### config.mk
export PLATFORM = ihp-sg13g2
export DESIGN_NAME = dcm_pll_rst_ctrl
export DESIGN_NICKNAME = d
export VERILOG_FILES = /design/src/rtl/dcm_pll_rst_ctrl_pkg.sv /design/src/rtl/dcm_pll_rst_ctrl_sync2.sv /design/src/rtl/dcm_pll_rst_ctrl.sv
export SDC_FILE = /design/constraint.sdc
export NUM_CORES = 1
export LEC_CHECK = 0
export BUFFER_PORTS_ARGS = -buffer_cell sg13g2_buf_4
export CAP_MARGIN = 20
export CORE_MARGIN = 35
export CORE_UTILIZATION = 53
export CTS_BUF_LIST = sg13g2_buf_4
export CTS_CLUSTER_SIZE = 8
export DETAILED_ROUTE_END_ITERATION = 16
export PLACE_DENSITY_LB_ADDON = 0.2
export SLEW_MARGIN = 20
export SYNTH_ARGS = -nofsm -noshare
export SYNTH_HDL_FRONTEND = slang
export SYNTH_HIERARCHICAL = 1
export SYNTH_SLANG_ARGS = --single-unit
### constraint.sdc
create_clock -name clk -period 1.2 [get_ports clk]
set_input_delay 0.24 -clock clk [delete_from_list [all_inputs] [get_ports clk]]
set_output_delay 0.24 -clock clk [all_outputs]
set_load 0.02 [all_outputs]
### src/rtl/dcm_pll_rst_ctrl_pkg.sv
// Shared definitions for the dcm_pll reset sequencer: FSM state codes and default timing.
package dcm_pll_rst_ctrl_pkg;

   localparam logic [1:0] PLL_RST   = 2'd0;
   localparam logic [1:0] WAIT_LOCK = 2'd1;
   localparam logic [1:0] STABLE    = 2'd2;
   localparam logic [1:0] RUN       = 2'd3;

   localparam int unsigned DEF_RST_CYCLES    = 4;
   localparam int unsigned DEF_LOCK_TIMEOUT  = 4096;
   localparam int unsigned DEF_STABLE_CYCLES = 256;
   localparam int unsigned DEF_USE_LOCKED    = 1;
   localparam int unsigned DEF_CNT_W         = 13;
   localparam int unsigned DEF_RETRY_W       = 4;

endpackage

### src/rtl/dcm_pll_rst_ctrl_sync2.sv
// Two-flop synchroniser bringing an asynchronous level into the clk domain.
module dcm_pll_rst_ctrl_sync2 (
   input  logic clk,
   input  logic rst,
   input  logic d,
   output logic q
);

   logic meta_q;

   always_ff @(posedge clk or posedge rst) begin
      if (rst) begin
         meta_q <= 1'b0;
         q      <= 1'b0;
      end else begin
         meta_q <= d;
         q      <= meta_q;
      end
   end

endmodule

### src/rtl/dcm_pll_rst_ctrl.sv
// Power-up / recovery reset sequencer for the dcm_pll clock generator.
// Pulses the PLL reset, waits for a stable lock, then releases the controller reset.
module dcm_pll_rst_ctrl
   import dcm_pll_rst_ctrl_pkg::*;
#(
   parameter int unsigned RST_CYCLES    = DEF_RST_CYCLES,
   parameter int unsigned LOCK_TIMEOUT  = DEF_LOCK_TIMEOUT,
   parameter int unsigned STABLE_CYCLES = DEF_STABLE_CYCLES,
   parameter int unsigned USE_LOCKED    = DEF_USE_LOCKED,
   parameter int unsigned CNT_W         = DEF_CNT_W,
   parameter int unsigned RETRY_W       = DEF_RETRY_W
) (
   input  logic               clk,
   input  logic               rst,
   input  logic               pll_locked,
   input  logic               restart,
   input  logic               clr_status,
   output logic               pll_rst,
   output logic               ctrl_rst,
   output logic               ready,
   output logic               lock_lost,
   output logic [RETRY_W-1:0] retry_cnt,
   output logic [1:0]         state
);

   localparam bit LOCK_EN = (USE_LOCKED != 0);

   localparam logic [CNT_W-1:0] RST_LAST     = CNT_W'(RST_CYCLES - 1);
   localparam logic [CNT_W-1:0] TIMEOUT_LAST = CNT_W'(LOCK_TIMEOUT - 1);
   localparam logic [CNT_W-1:0] STABLE_LAST  = CNT_W'(STABLE_CYCLES - 1);

   logic               lock_sync;
   logic               lock_s;
   logic [1:0]         state_q, state_d;
   logic [CNT_W-1:0]   count_q, count_d;
   logic               pll_rst_q, ctrl_rst_q, ready_q;
   logic               lock_lost_q, lock_lost_d;
   logic [RETRY_W-1:0] retry_q, retry_d;
   logic               lost_set;
   logic               retry_inc;

   dcm_pll_rst_ctrl_sync2 u_lock_sync (
      .clk (clk),
      .rst (rst),
      .d   (pll_locked),
      .q   (lock_sync)
   );

   // Without a lock port the lock is implied by the timeout alone.
   assign lock_s = LOCK_EN ? lock_sync : 1'b0;

   always_comb begin
      state_d   = state_q;
      lost_set  = 1'b0;
      retry_inc = 1'b0;
      if (restart) begin
         state_d = PLL_RST;
      end else begin
         case (state_q)
            PLL_RST: begin
               if (count_q == RST_LAST) state_d = WAIT_LOCK;
            end
            WAIT_LOCK: begin
               if (LOCK_EN && lock_s) begin
                  state_d = STABLE;
               end else if (count_q == TIMEOUT_LAST) begin
                  if (LOCK_EN) begin
                     state_d   = PLL_RST;
                     retry_inc = 1'b1;
                  end else begin
                     state_d = STABLE;
                  end
               end
            end
            STABLE: begin
               if (LOCK_EN && !lock_s) begin
                  state_d  = PLL_RST;
                  lost_set = 1'b1;
               end else if (count_q == STABLE_LAST) begin
                  state_d = RUN;
               end
            end
            default: begin
               if (LOCK_EN && !lock_s) begin
                  state_d  = PLL_RST;
                  lost_set = 1'b1;
               end
            end
         endcase
      end

      // RUN has no terminal count, so the counter parks there instead of wrapping.
      if (restart || (state_d != state_q)) begin
         count_d = '0;
      end else if (state_q == RUN) begin
         count_d = count_q;
      end else begin
         count_d = count_q + CNT_W'(1);
      end

      if (lost_set) begin
         lock_lost_d = 1'b1;
      end else if (clr_status) begin
         lock_lost_d = 1'b0;
      end else begin
         lock_lost_d = lock_lost_q;
      end

      if (retry_inc) begin
         retry_d = (retry_q == '1) ? retry_q : retry_q + RETRY_W'(1);
      end else if (clr_status) begin
         retry_d = '0;
      end else begin
         retry_d = retry_q;
      end
   end

   always_ff @(posedge clk or posedge rst) begin
      if (rst) begin
         state_q     <= PLL_RST;
         count_q     <= '0;
         pll_rst_q   <= 1'b1;
         ctrl_rst_q  <= 1'b1;
         ready_q     <= 1'b0;
         lock_lost_q <= 1'b0;
         retry_q     <= '0;
      end else begin
         state_q     <= state_d;
         count_q     <= count_d;
         pll_rst_q   <= (state_d == PLL_RST);
         ctrl_rst_q  <= (state_d != RUN);
         ready_q     <= (state_d == RUN);
         lock_lost_q <= lock_lost_d;
         retry_q     <= retry_d;
      end
   end

   assign pll_rst   = pll_rst_q;
   assign ctrl_rst  = ctrl_rst_q;
   assign ready     = ready_q;
   assign lock_lost = lock_lost_q;
   assign retry_cnt = retry_q;
   assign state     = state_q;

endmodule

==> results of run 1 <==
## how the worst max path moves through the flow
| stage | slack, ns | start | depth (start not counted) | end |
|---|---|---|---|---|
| final | 0.02 | count_q[2]$_DFFE_PP0P_ | 6 | retry_cnt[1]$_DFFE_PP0P_ |
| after global routing | -0.06 | count_q[2]$_DFFE_PP0P_ | 6 | retry_cnt[3]$_DFFE_PP0P_ |
| after floorplan | 0.02 | count_q[0]$_DFFE_PP0P_ | 5 | retry_cnt[3]$_DFFE_PP0P_ |
| after CTS | 0.03 | count_q[2]$_DFFE_PP0P_ | 6 | count_q[11]$_DFFE_PP0P_ |
| after detailed placement | 0.05 | count_q[7]$_DFFE_PP0P_ | 5 | count_q[11]$_DFFE_PP0P_ |
| after global placement | 0.09 | count_q[7]$_DFFE_PP0P_ | 5 | retry_cnt[1]$_DFFE_PP0P_ |
## layout make-up
cell class              count  area (um^2)
clock buffers               5         72.6
clock inverters             3         16.3
fillers                   178         1170
inverters                   8         45.4
multi-input cells          88          893
flip-flops and latches     25         1220
repair buffers             42          414
## worst max-delay path: cells and delay by family (launching register included)
kind / cells / cell delay (ns)
buffers and inverters: 1 / 0.13
DFF: 1 / 0.19
and+or+nand+nor: 5 / 0.75
## report_power, final
part           internal, uW  switching (uW)
combinational          26.8            37.5
sequential             1140            4.80
clock                   161             171
total                  1320             213
## synthesized netlist by cell type
cell type / n
and2_1: 2
nor3_1: 6
or2_1: 1
and4_1: 2
a21oi_1: 6
nand3_1: 7
nand2_1: 8
nor4_1: 4
and3_1: 1
inv_2: 1
nand2b_1: 2
inv_1: 7
a221oi_1: 1
xnor2_1: 4
buf_2: 1
nor4_2: 1
buf_1: 1
nor2b_1: 4
xor2_1: 9
dfrbpq_1: 25
a22oi_1: 1
nor2_1: 18
o21ai_1: 5
nand4_1: 6
## cell families (layout without fill, tap and decap cells)
family	Yosys count	in the layout	share of synthesized area, %
buffers and inverters	10	58	2.85
AND/OR/NAND/NOR	62	62	25.9
flip-flops	25	25	56.7
XOR/XNOR	13	13	8.73
AO/OA/AOI/OAI	13	13	5.79
## per-layer routing
layer	vias up	part of all wire, %	global-route usage [%]
Metal4	0	1.1	0
Metal3	10	41	4.41
Metal2	430	58	7.26
Metal1	540	-	-
Metal5	-	0	0
## metrics by stage
stage | hold WS (ns) | worst slack (ns) | utilization [%] | setup TNS, ns
floorplan | 0.184 | 0.0157 | - | 0
detailed placement | 0.186 | 0.0462 | 66.1 | 0
global placement | 0.187 | 0.0919 | 66.1 | 0
CTS | 0.125 | 0.0257 | 68.4 | 0
finish | 0.132 | 0.0230 | 69.6 | 0
global route | 0.114 | -0.0616 | 69.6 | -0.352
## timing repair
action                     4_1_cts  5_1_grt
resized for setup                0        6
setup endpoints to repair        0       17
setup buffers                    0        3
## flip-flops by register name, indices dropped and copies added (netlist names)
name                flops
count_q                13
retry_cnt               4
ctrl_rst                1
u_lock_sync/q           1
state                   2
u_lock_sync/meta_q      1
lock_lost               1
ready                   1
pll_rst                 1
==> metrics.cfg, run 1 <==
[setup_path]
r2r_slack_ns = 0.02
cp.required_ns = 1.28
rr_endpoint = retry_cnt[1]$_DFFE_PP0P_
critPathMaxFanout = 5
cp_data_arrival_time_ns = 1.26
cp_slowest_stage_delay_ns = 0.22
cp_slowest_cell = nor4_2
reg2regPathDepth = 6
r2r-start = count_q[2]$_DFFE_PP0P_
cp_cell_sequence = nand4_1 > buf_2 > nor4_2 > and3_2 > and4_1 > nor3_1
critPathLaunchType = register
crit_type = reg -> reg
endpoint_kind = register

[grt]
grt.total_usage_pct = 2.84
antenna_found_initial = 0
grt_pass1_vias = 943
grt_max_degree = 9
grt_pass1_wl_um = 5800
grt_overflow = 0

[timing]
worst_pin_slew_ns = 0.227
setup_viol = 0
relSlewSlack_pct = 90.9
slew_viol_final = 0
finalCritPeriodShare_pct = 98.1
finClkSkew_ns = 0.00217
min_period_ns = 1.18
rsz0062_at_grt = yes
hold_viol_final = 0
fmax_mhz = 850
drv_fanout = 0

[placed_design]
placed_cell_area_um2 = 2530
dp_hpwl_um = 2900
placedCellCount = 160
gp_congestion = 0.477
port_buffers = 14

[drt]
antenna_left = 0
wirelength_metal2_um = 2160
num_vias = 980
wl_um = 3720
dr_wl_metal3_um = 1520
metal4_length_um = 42
avgRoutedWirePerCell_um = 21.7
viasPerCell = 5.73
drt_first_pass_iters = 4
dr.first_iter.drc_count = 58
drcViolationCount = 0

[status]
status = finished, final reports clean

[clock_tree]
clock_latency_ns = 0.19
cts_buffers = 5
clock_sinks = 25
htreeDepth = 2
cts_tree = built
path_clk_slew_ns = 0.04
cts_root_buffer = buf_4
cts_hold_buf = 0
clockBufferDepth = 2

[final_layout]
fin_nets = 175
instances_no_fill = 171
fin_area_um2 = 2670
drive_gt1_share_pct = 17.0
num_antenna_cells = 0
area_delta_synth_final_pct = 23.3
layout_commonest_cell = dfrbpq_1
final_cell_mix = dfrbpq_1 (25), buf_1 (24), buf_4 (19)

[floorplan]
start_util_pct = 56.4
io_pins = 15
fp.dieW_um = 134
dieArea_um2 = 17900
die_y_um = 134
nWellTaps = 0
core.rowCount = 16
core_area_um2 = 3830

[hold_path]
min_path_type = in -> reg
min_to = u_lock_sync/meta_q$_DFF_PP0_
whs_path_depth = 1
hp-start = pll_locked

[yosys]
syn_area_um2 = 2160
ys_warn_count = 4
synth_top_area_cell = dfrbpq_1
syn-num-nets = 128
ys_seq_area_share_pct = 56.7
avgSynthCellArea_um2 = 17.6
ys_types = 24
yosys.area.top_type_share_pct = 56.7
ys_ff_latch = 25
synthTopCellsByArea = dfrbpq_1 (57%), nor2_1 (6.0%), xor2_1 (6.0%)
netlist_instances = 123

[power_and_ir_drop]
p_leak_uw = 0.0876
power_uw = 1540
peakVddDrop_uv = 6950
powerDensity_nw_per_um2 = 576

[flow_run]
max_cap_violations = 0

No activity file was read; power rests on OpenSTA's default activity.
==> run 2: changes to the inputs <==
--- a/config.mk
+++ b/config.mk
@@ -8,11 +8,12 @@
 export BUFFER_PORTS_ARGS = -buffer_cell sg13g2_buf_4
 export CAP_MARGIN = 20
 export CORE_MARGIN = 35
-export CORE_UTILIZATION = 53
+export CORE_UTILIZATION = 25
 export CTS_BUF_LIST = sg13g2_buf_4
 export CTS_CLUSTER_SIZE = 8
 export DETAILED_ROUTE_END_ITERATION = 16
 export PLACE_DENSITY_LB_ADDON = 0.2
+export RECOVER_POWER = 50
 export SLEW_MARGIN = 20
 export SYNTH_ARGS = -nofsm -noshare
 export SYNTH_HDL_FRONTEND = slang
==> metrics.cfg, run 2 (synthesis results as in run 1) <==
[status]
status = finished with violations  ; was finished, final reports clean
violations = setup timing

[clock_tree]
path_clk_slew_ns = 0.05  ; was 0.04 ns
clock_latency_ns = 0.20  ; was 0.19 ns
cts_tree = built  ; unchanged
clock_sinks = 25  ; unchanged
cts_hold_buf = 0  ; unchanged
clockBufferDepth = 2  ; unchanged
cts_root_buffer = buf_4  ; unchanged
cts_buffers = 5  ; unchanged
htreeDepth = 2  ; unchanged

[timing]
worst_slack_ns = -0.00891  ; was 0.0230 ns
rsz0062_at_grt = yes  ; unchanged
min_period_ns = 1.21  ; was 1.18 ns
setup-tns-final_ns = -0.0251  ; was 0 ns
relSlewSlack_pct = 90.3  ; was 90.9%
hold_viol_final = 0  ; unchanged
setup_viol = 9  ; was 0
finClkSkew_ns = 0.00329  ; was 0.00217 ns
slew_viol_final = 0  ; unchanged
worst_pin_slew_ns = 0.244  ; was 0.227 ns
fmax_mhz = 827  ; was 850 MHz
finalCritPeriodShare_pct = 101  ; was 98.1%
drv_fanout = 0  ; unchanged

[final_layout]
final_cell_mix = buf_1 (25), dfrbpq_1 (23), buf_4 (18)  ; was dfrbpq_1 (25), buf_1 (24), buf_4 (19)
layout_commonest_cell = buf_1  ; was dfrbpq_1
fin_nets = 177  ; was 175
drive_gt1_share_pct = 23.1  ; was 17.0%
top_register = count_q  ; unchanged
fin_area_um2 = 2780  ; was 2670 um^2
num_antenna_cells = 0  ; unchanged
area_delta_synth_final_pct = 28.5  ; was 23.3%
largest_reg_flops = 13  ; unchanged
finish.utilization_pct = 34.5  ; was 69.6%
nFillCells = 546  ; was 178

[floorplan]
start_util_pct = 26.8  ; was 56.4%
io_pins = 15  ; unchanged
fp.dieW_um = 163  ; was 134 um
nWellTaps = 0  ; unchanged
core.rowCount = 23  ; was 16
dieArea_um2 = 26600  ; was 17900 um^2
core_area_um2 = 8050  ; was 3830 um^2
die_y_um = 163  ; was 134 um

[hold_path]
min_to = state[0]$_DFF_PP0_  ; was u_lock_sync/meta_q$_DFF_PP0_
whs_path_depth = 2  ; was 1
hp-start = restart  ; was pll_locked
min_path_type = in -> reg  ; unchanged

[setup_path]
endpoint_kind = register  ; unchanged
worst-path-stages = 8  ; was 6
cp_slowest_cell = nor4_2  ; unchanged
crit_type = reg -> reg  ; unchanged
reg2regPathDepth = 8  ; was 6
crit_buf_inv = 3  ; was 1
critPathLaunchType = register  ; unchanged
crit_family = simple AND/OR/NAND/NOR gates  ; unchanged
rr_endpoint = count_q[10]$_DFFE_PP0P_  ; was retry_cnt[1]$_DFFE_PP0P_
r2r-start = count_q[2]$_DFFE_PP0P_  ; unchanged
cp_data_arrival_time_ns = 1.30  ; was 1.26 ns
cp.required_ns = 1.29  ; was 1.28 ns
critPathMaxFanout = 5  ; unchanged
cp_cell_sequence = nand4_1 > buf_4 > nor4_2 > buf_1 > a221oi_1 > nand2_2 > buf_8 > nor2_1  ; was nand4_1 > buf_2 > nor4_2 > and3_2 > and4_1 > nor3_1
r2r_slack_ns = -0.009  ; was 0.02 ns
cp_slowest_stage_delay_ns = 0.23  ; was 0.22 ns

[power_and_ir_drop]
p_switching_uw = 236  ; was 213 uW
p_clk_share_pct = 22.3  ; was 21.6%
p_leak_uw = 0.337  ; was 0.0876 uW
powerDensity_nw_per_um2 = 565  ; was 576 nW/um^2
seqPwrFrac_pct = 72.6  ; was 74.2%
power_switching_share_pct = 15.0  ; was 13.9%
combPwrFrac_pct = 5.1  ; was 4.2%
peakVddDrop_uv = 5520  ; was 6950 uV
power_uw = 1570  ; was 1540 uW
p_int_uw = 1330  ; was 1320 uW

[grt]
grt_max_degree = 9  ; unchanged
antenna_found_initial = 0  ; unchanged
grt.total_usage_pct = 2.16  ; was 2.84%
grt_pass1_vias = 1057  ; was 943
grt_overflow = 0  ; unchanged
grt_pass1_wl_um = 6340  ; was 5800 um

[placed_design]
gp_congestion = 0.493  ; was 0.477
dp_hpwl_um = 3100  ; was 2900 um
place_ws_ns = -0.00782  ; was 0.0462 ns
placed_cell_area_um2 = 2550  ; was 2530 um^2
port_buffers = 14  ; unchanged

[drt]
dr.first_iter.drc_count = 40  ; was 58
avgRoutedWirePerCell_um = 24.1  ; was 21.7 um
antenna_left = 0  ; unchanged
drcViolationCount = 0  ; unchanged
drt_first_pass_iters = 4  ; unchanged
num_vias = 1015  ; was 980
viasPerCell = 5.87  ; was 5.73
wl_um = 4160  ; was 3720 um

[flow_run]
max_cap_violations = 0  ; unchanged

==> run 2: timing repair <==
action,in CTS,in global routing
pin swaps,2,16
setup buffers,2,3
gates resized for setup,1,20
setup endpoints to repair,6,19
==> run 2: power by group through the flow <==
| stage | Sequential, uW | Combinational [uW] | Clock [uW] |
|---|---|---|---|
| after detailed placement | 1160 | 64.9 | 0 |
| after global placement | 1150 | 64.4 | 0 |
| after floorplan | 1160 | 31.4 | 0 |
| after global routing | 1140 | 87.2 | 402 |
| final | 1140 | 80.2 | 350 |
| after CTS | 1140 | 65.7 | 369 |
==> run 2: metal layers <==
metal / wire, um / global-route usage [%]
Metal5: 0 / 0
Metal2: 2290 / 5.11
Metal4: 95 / 0
Metal3: 1780 / 3.68
==> run 2: cell type report <==
cell class                      instances  area, um^2  area share [%]
Sequential cell                        25        1230            44.2
Inverter                                8        43.5            1.57
Multi-Input combinational cell         88         936            33.7
Clock inverter                          3        16.3           0.588
Clock buffer                            5        72.6            2.61
Timing Repair Buffer                   44         479            17.3
==> run 2: worst register-to-register path, delay by kind of cell (launching register included) <==
kind,cells,stage delay [ns]
buf+inv,3,0.33
compound gates,1,0.08
simple gates,4,0.48
flops,1,0.19
==> run 2: worst max path at each step <==
stage	slack (ns)	to	from
2_1_floorplan	0.02	retry_cnt[3]$_DFFE_PP0P_	count_q[0]$_DFFE_PP0P_
3_3_place_gp	0.02	retry_cnt[3]$_DFFE_PP0P_	count_q[5]$_DFFE_PP0P_
3_5_place_dp	-0.008	count_q[3]$_DFFE_PP0P_	count_q[5]$_DFFE_PP0P_
4_1_cts	0.004	retry_cnt[3]$_DFFE_PP0P_	count_q[2]$_DFFE_PP0P_
5_1_grt	-0.08	count_q[10]$_DFFE_PP0P_	count_q[0]$_DFFE_PP0P_
6_report	-0.009	count_q[10]$_DFFE_PP0P_	count_q[2]$_DFFE_PP0P_
==> run 2: through the flow <==
step / hold slack [ns] / instances
finish: 0.189 / 173
CTS: 0.119 / 171
global route: 0.171 / 173
global placement: 0.186 / 161
detailed placement: 0.189 / 161
floorplan: 0.184 / 123
==> run 3: changes to the inputs <==
--- a/config.mk
+++ b/config.mk
@@ -7,7 +7,7 @@
 export LEC_CHECK = 0
 export BUFFER_PORTS_ARGS = -buffer_cell sg13g2_buf_4
 export CAP_MARGIN = 20
-export CORE_MARGIN = 35
+export CORE_MARGIN = 20
 export CORE_UTILIZATION = 25
 export CTS_BUF_LIST = sg13g2_buf_4
 export CTS_CLUSTER_SIZE = 8
==> metrics.cfg, run 3 (synthesis results as in run 1) <==
[setup_path]
crit_family = buffers and inverters  ; was simple AND/OR/NAND/NOR gates
cp_slowest_stage_delay_ns = 0.19  ; was 0.23 ns
cp_slowest_cell = dfrbpq_1  ; was nor4_2
critPathMaxFanout = 3  ; was 5
cp.required_ns = 1.27  ; was 1.29 ns
crit_buf_inv = 4  ; was 3
reg2regPathDepth = 8  ; unchanged
critPathLaunchType = register  ; unchanged
crit_type = reg -> reg  ; unchanged
r2r_slack_ns = 0.06  ; was -0.009 ns
endpoint_kind = register  ; unchanged
cp-startpoint = count_q[1]$_DFFE_PP0P_  ; was count_q[2]$_DFFE_PP0P_
rr_endpoint = pll_rst$_DFF_PP1_  ; was count_q[10]$_DFFE_PP0P_
cp_data_arrival_time_ns = 1.21  ; was 1.30 ns
crit_top_cell = buf_1
r2r-start = count_q[1]$_DFFE_PP0P_  ; was count_q[2]$_DFFE_PP0P_
cp_cell_sequence = nand4_1 > buf_4 > buf_1 > nor4_2 > o21ai_1 > buf_1 > buf_1 > a21oi_1  ; was nand4_1 > buf_4 > nor4_2 > buf_1 > a221oi_1 > nand2_2 > buf_8 > nor2_1

[drt]
dr.max_layer_used = Metal4  ; unchanged
wirelength_metal2_um = 2120  ; was 2290 um
avgRoutedWirePerCell_um = 22.0  ; was 24.1 um
drcViolationCount = 0  ; unchanged
antenna_left = 0  ; unchanged
wl_um = 3890  ; was 4160 um
drt_first_pass_iters = 2  ; was 4
metal4_length_um = 43  ; was 95 um
viasPerCell = 5.55  ; was 5.87
dr_wl_metal3_um = 1720  ; was 1780 um
dr.first_iter.drc_count = 17  ; was 40
num_vias = 983  ; was 1015

[final_layout]
final_cell_mix = buf_1 (27), dfrbpq_1 (25), nor2_1 (18), buf_4 (18), inv_1 (11)  ; was buf_1 (25), dfrbpq_1 (23), buf_4 (18)
num_antenna_cells = 0  ; unchanged
top_register = count_q  ; unchanged
drive_gt1_share_pct = 17.5  ; was 23.1%
instances_no_fill = 177  ; was 173
largest_reg_flops = 13  ; unchanged
fin_nets = 181  ; was 177
layout_commonest_cell = buf_1  ; unchanged
area_delta_synth_final_pct = 27.3  ; was 28.5%

[floorplan]
fp.dieW_um = 133  ; was 163 um
start_util_pct = 26.8  ; unchanged
io_pins = 15  ; unchanged
nWellTaps = 0  ; unchanged
core.rowCount = 23  ; unchanged
dieArea_um2 = 17700  ; was 26600 um^2
core_area_um2 = 8050  ; unchanged
die_y_um = 133  ; was 163 um

[grt]
grt_pass1_vias = 986  ; was 1057
grt_overflow = 0  ; unchanged
antenna_found_initial = 0  ; unchanged
grt_pass1_wl_um = 5980  ; was 6340 um
grt_max_degree = 9  ; unchanged
grt.total_usage_pct = 3.07  ; was 2.16%

[timing]
rsz0062_at_grt = yes  ; unchanged
setup-tns-final_ns = 0  ; was -0.0251 ns
hold_viol_final = 0  ; unchanged
setup_viol = 0  ; was 9
worst_pin_slew_ns = 0.232  ; was 0.244 ns
drv_fanout = 0  ; unchanged
relSlewSlack_pct = 90.7  ; was 90.3%
min_period_ns = 1.14  ; was 1.21 ns
fmax_mhz = 874  ; was 827 MHz
finalCritPeriodShare_pct = 95.3  ; was 101%
finClkSkew_ns = 0.00728  ; was 0.00329 ns
slew_viol_final = 0  ; unchanged
worst_slack_ns = 0.0562  ; was -0.00891 ns
whs_ns = 0.188  ; was 0.189 ns

[hold_path]
min_to = state[0]$_DFF_PP0_  ; unchanged
hp-start = restart  ; unchanged
min_path_type = in -> reg  ; unchanged
whs_path_depth = 2  ; unchanged

[clock_tree]
htreeDepth = 2  ; unchanged
cts_buffers = 5  ; unchanged
clockBufferDepth = 2  ; unchanged
clock_sinks = 25  ; unchanged
path_clk_slew_ns = 0.05  ; about the same
cts_tree = built  ; unchanged
cts_root_buffer = buf_4  ; unchanged
clock_latency_ns = 0.19  ; was 0.20 ns

[placed_design]
place_ws_ns = 0.0134  ; was -0.00782 ns
placedCellCount = 162  ; was 161
dp_hpwl_um = 2880  ; was 3100 um
port_buffers = 14  ; unchanged
gp_congestion = 0.495  ; was 0.493

[flow_run]
max_cap_violations = 0  ; unchanged

[power_and_ir_drop]
powerDensity_nw_per_um2 = 565  ; about the same
power_uw = 1550  ; was 1570 uW
peakVddDrop_uv = 3300  ; was 5520 uV
p_leak_uw = 0.338  ; was 0.337 uW

[status]
status = finished, final reports clean  ; was finished with violations

==> run 3: cell count changes in the layout (fill, tap and decap cells not counted) <==
cell / delta
dfrbpq_1: +2
buf_8: -3
buf_1: +2
nor2_2: -12
buf_2: +5
nor2_1: +12
nor4_1: -3
nor4_2: +3
dfrbpq_2: -2
==> run 3: timing repair <==
| item | CTS | global route |
|---|---|---|
| resized for setup | 0 | 9 |
| endpoints found under the setup margin | 4 | 17 |
| setup buffers | 1 | 6 |
| hold buffers | 0 | 0 |
| pin swaps | 1 | 8 |
==> run 3: worst reg2reg max path, stage delays in order, from the launching register on <==
cell      delay (ns)
dfrbpq_1        0.19
nand4_1         0.13
buf_4           0.11
buf_1           0.09
nor4_2          0.14
o21ai_1         0.12
buf_1           0.08
buf_1           0.08
a21oi_1         0.07
==> run 3: how the worst max path moves through the flow <==
stage                          endpoint  slack [ns]  cells after the start
2_1_floorplan  retry_cnt[3]$_DFFE_PP0P_        0.02                      5
5_1_grt               pll_rst$_DFF_PP1_       -0.05                      8
6_report              pll_rst$_DFF_PP1_        0.06                      8
4_1_cts          count_q[1]$_DFFE_PP0P_        0.03                      7
3_5_place_dp     count_q[2]$_DFFE_PP0P_        0.01                      7
3_3_place_gp     count_q[2]$_DFFE_PP0P_        0.06                      7
==> run 3: power by group <==
group          switching (uW)  internal [uW]
logic                    37.9           26.6
clock network             189            162
registers                4.59           1130
total                     231           1320
==> run 3: metal layers <==
metal   vias to the layer above  track usage, %
Metal5                        -               0
Metal4                        0               0
Metal3                       10            5.40
Metal2                      427            7.07
Metal1                      546               -
==> run 3: area by class of cell <==
| cell class | count | area [um^2] |
|---|---|---|
| Sequential cell | 25 | 1220 |
| Multi-Input combinational cell | 88 | 925 |
| Inverter | 8 | 43.5 |
| Clock buffer | 5 | 72.6 |
| Timing Repair Buffer | 48 | 468 |
| Clock inverter | 3 | 16.3 |
| Fill cell | 547 | 5300 |
==> run 3: metrics by stage <==
stage	utilization (%)	area, um^2
after floorplan	-	2160
after global placement	31.8	2560
after detailed placement	31.8	2560
after CTS	33.0	2660
after global routing	34.2	2750
final	34.2	2750
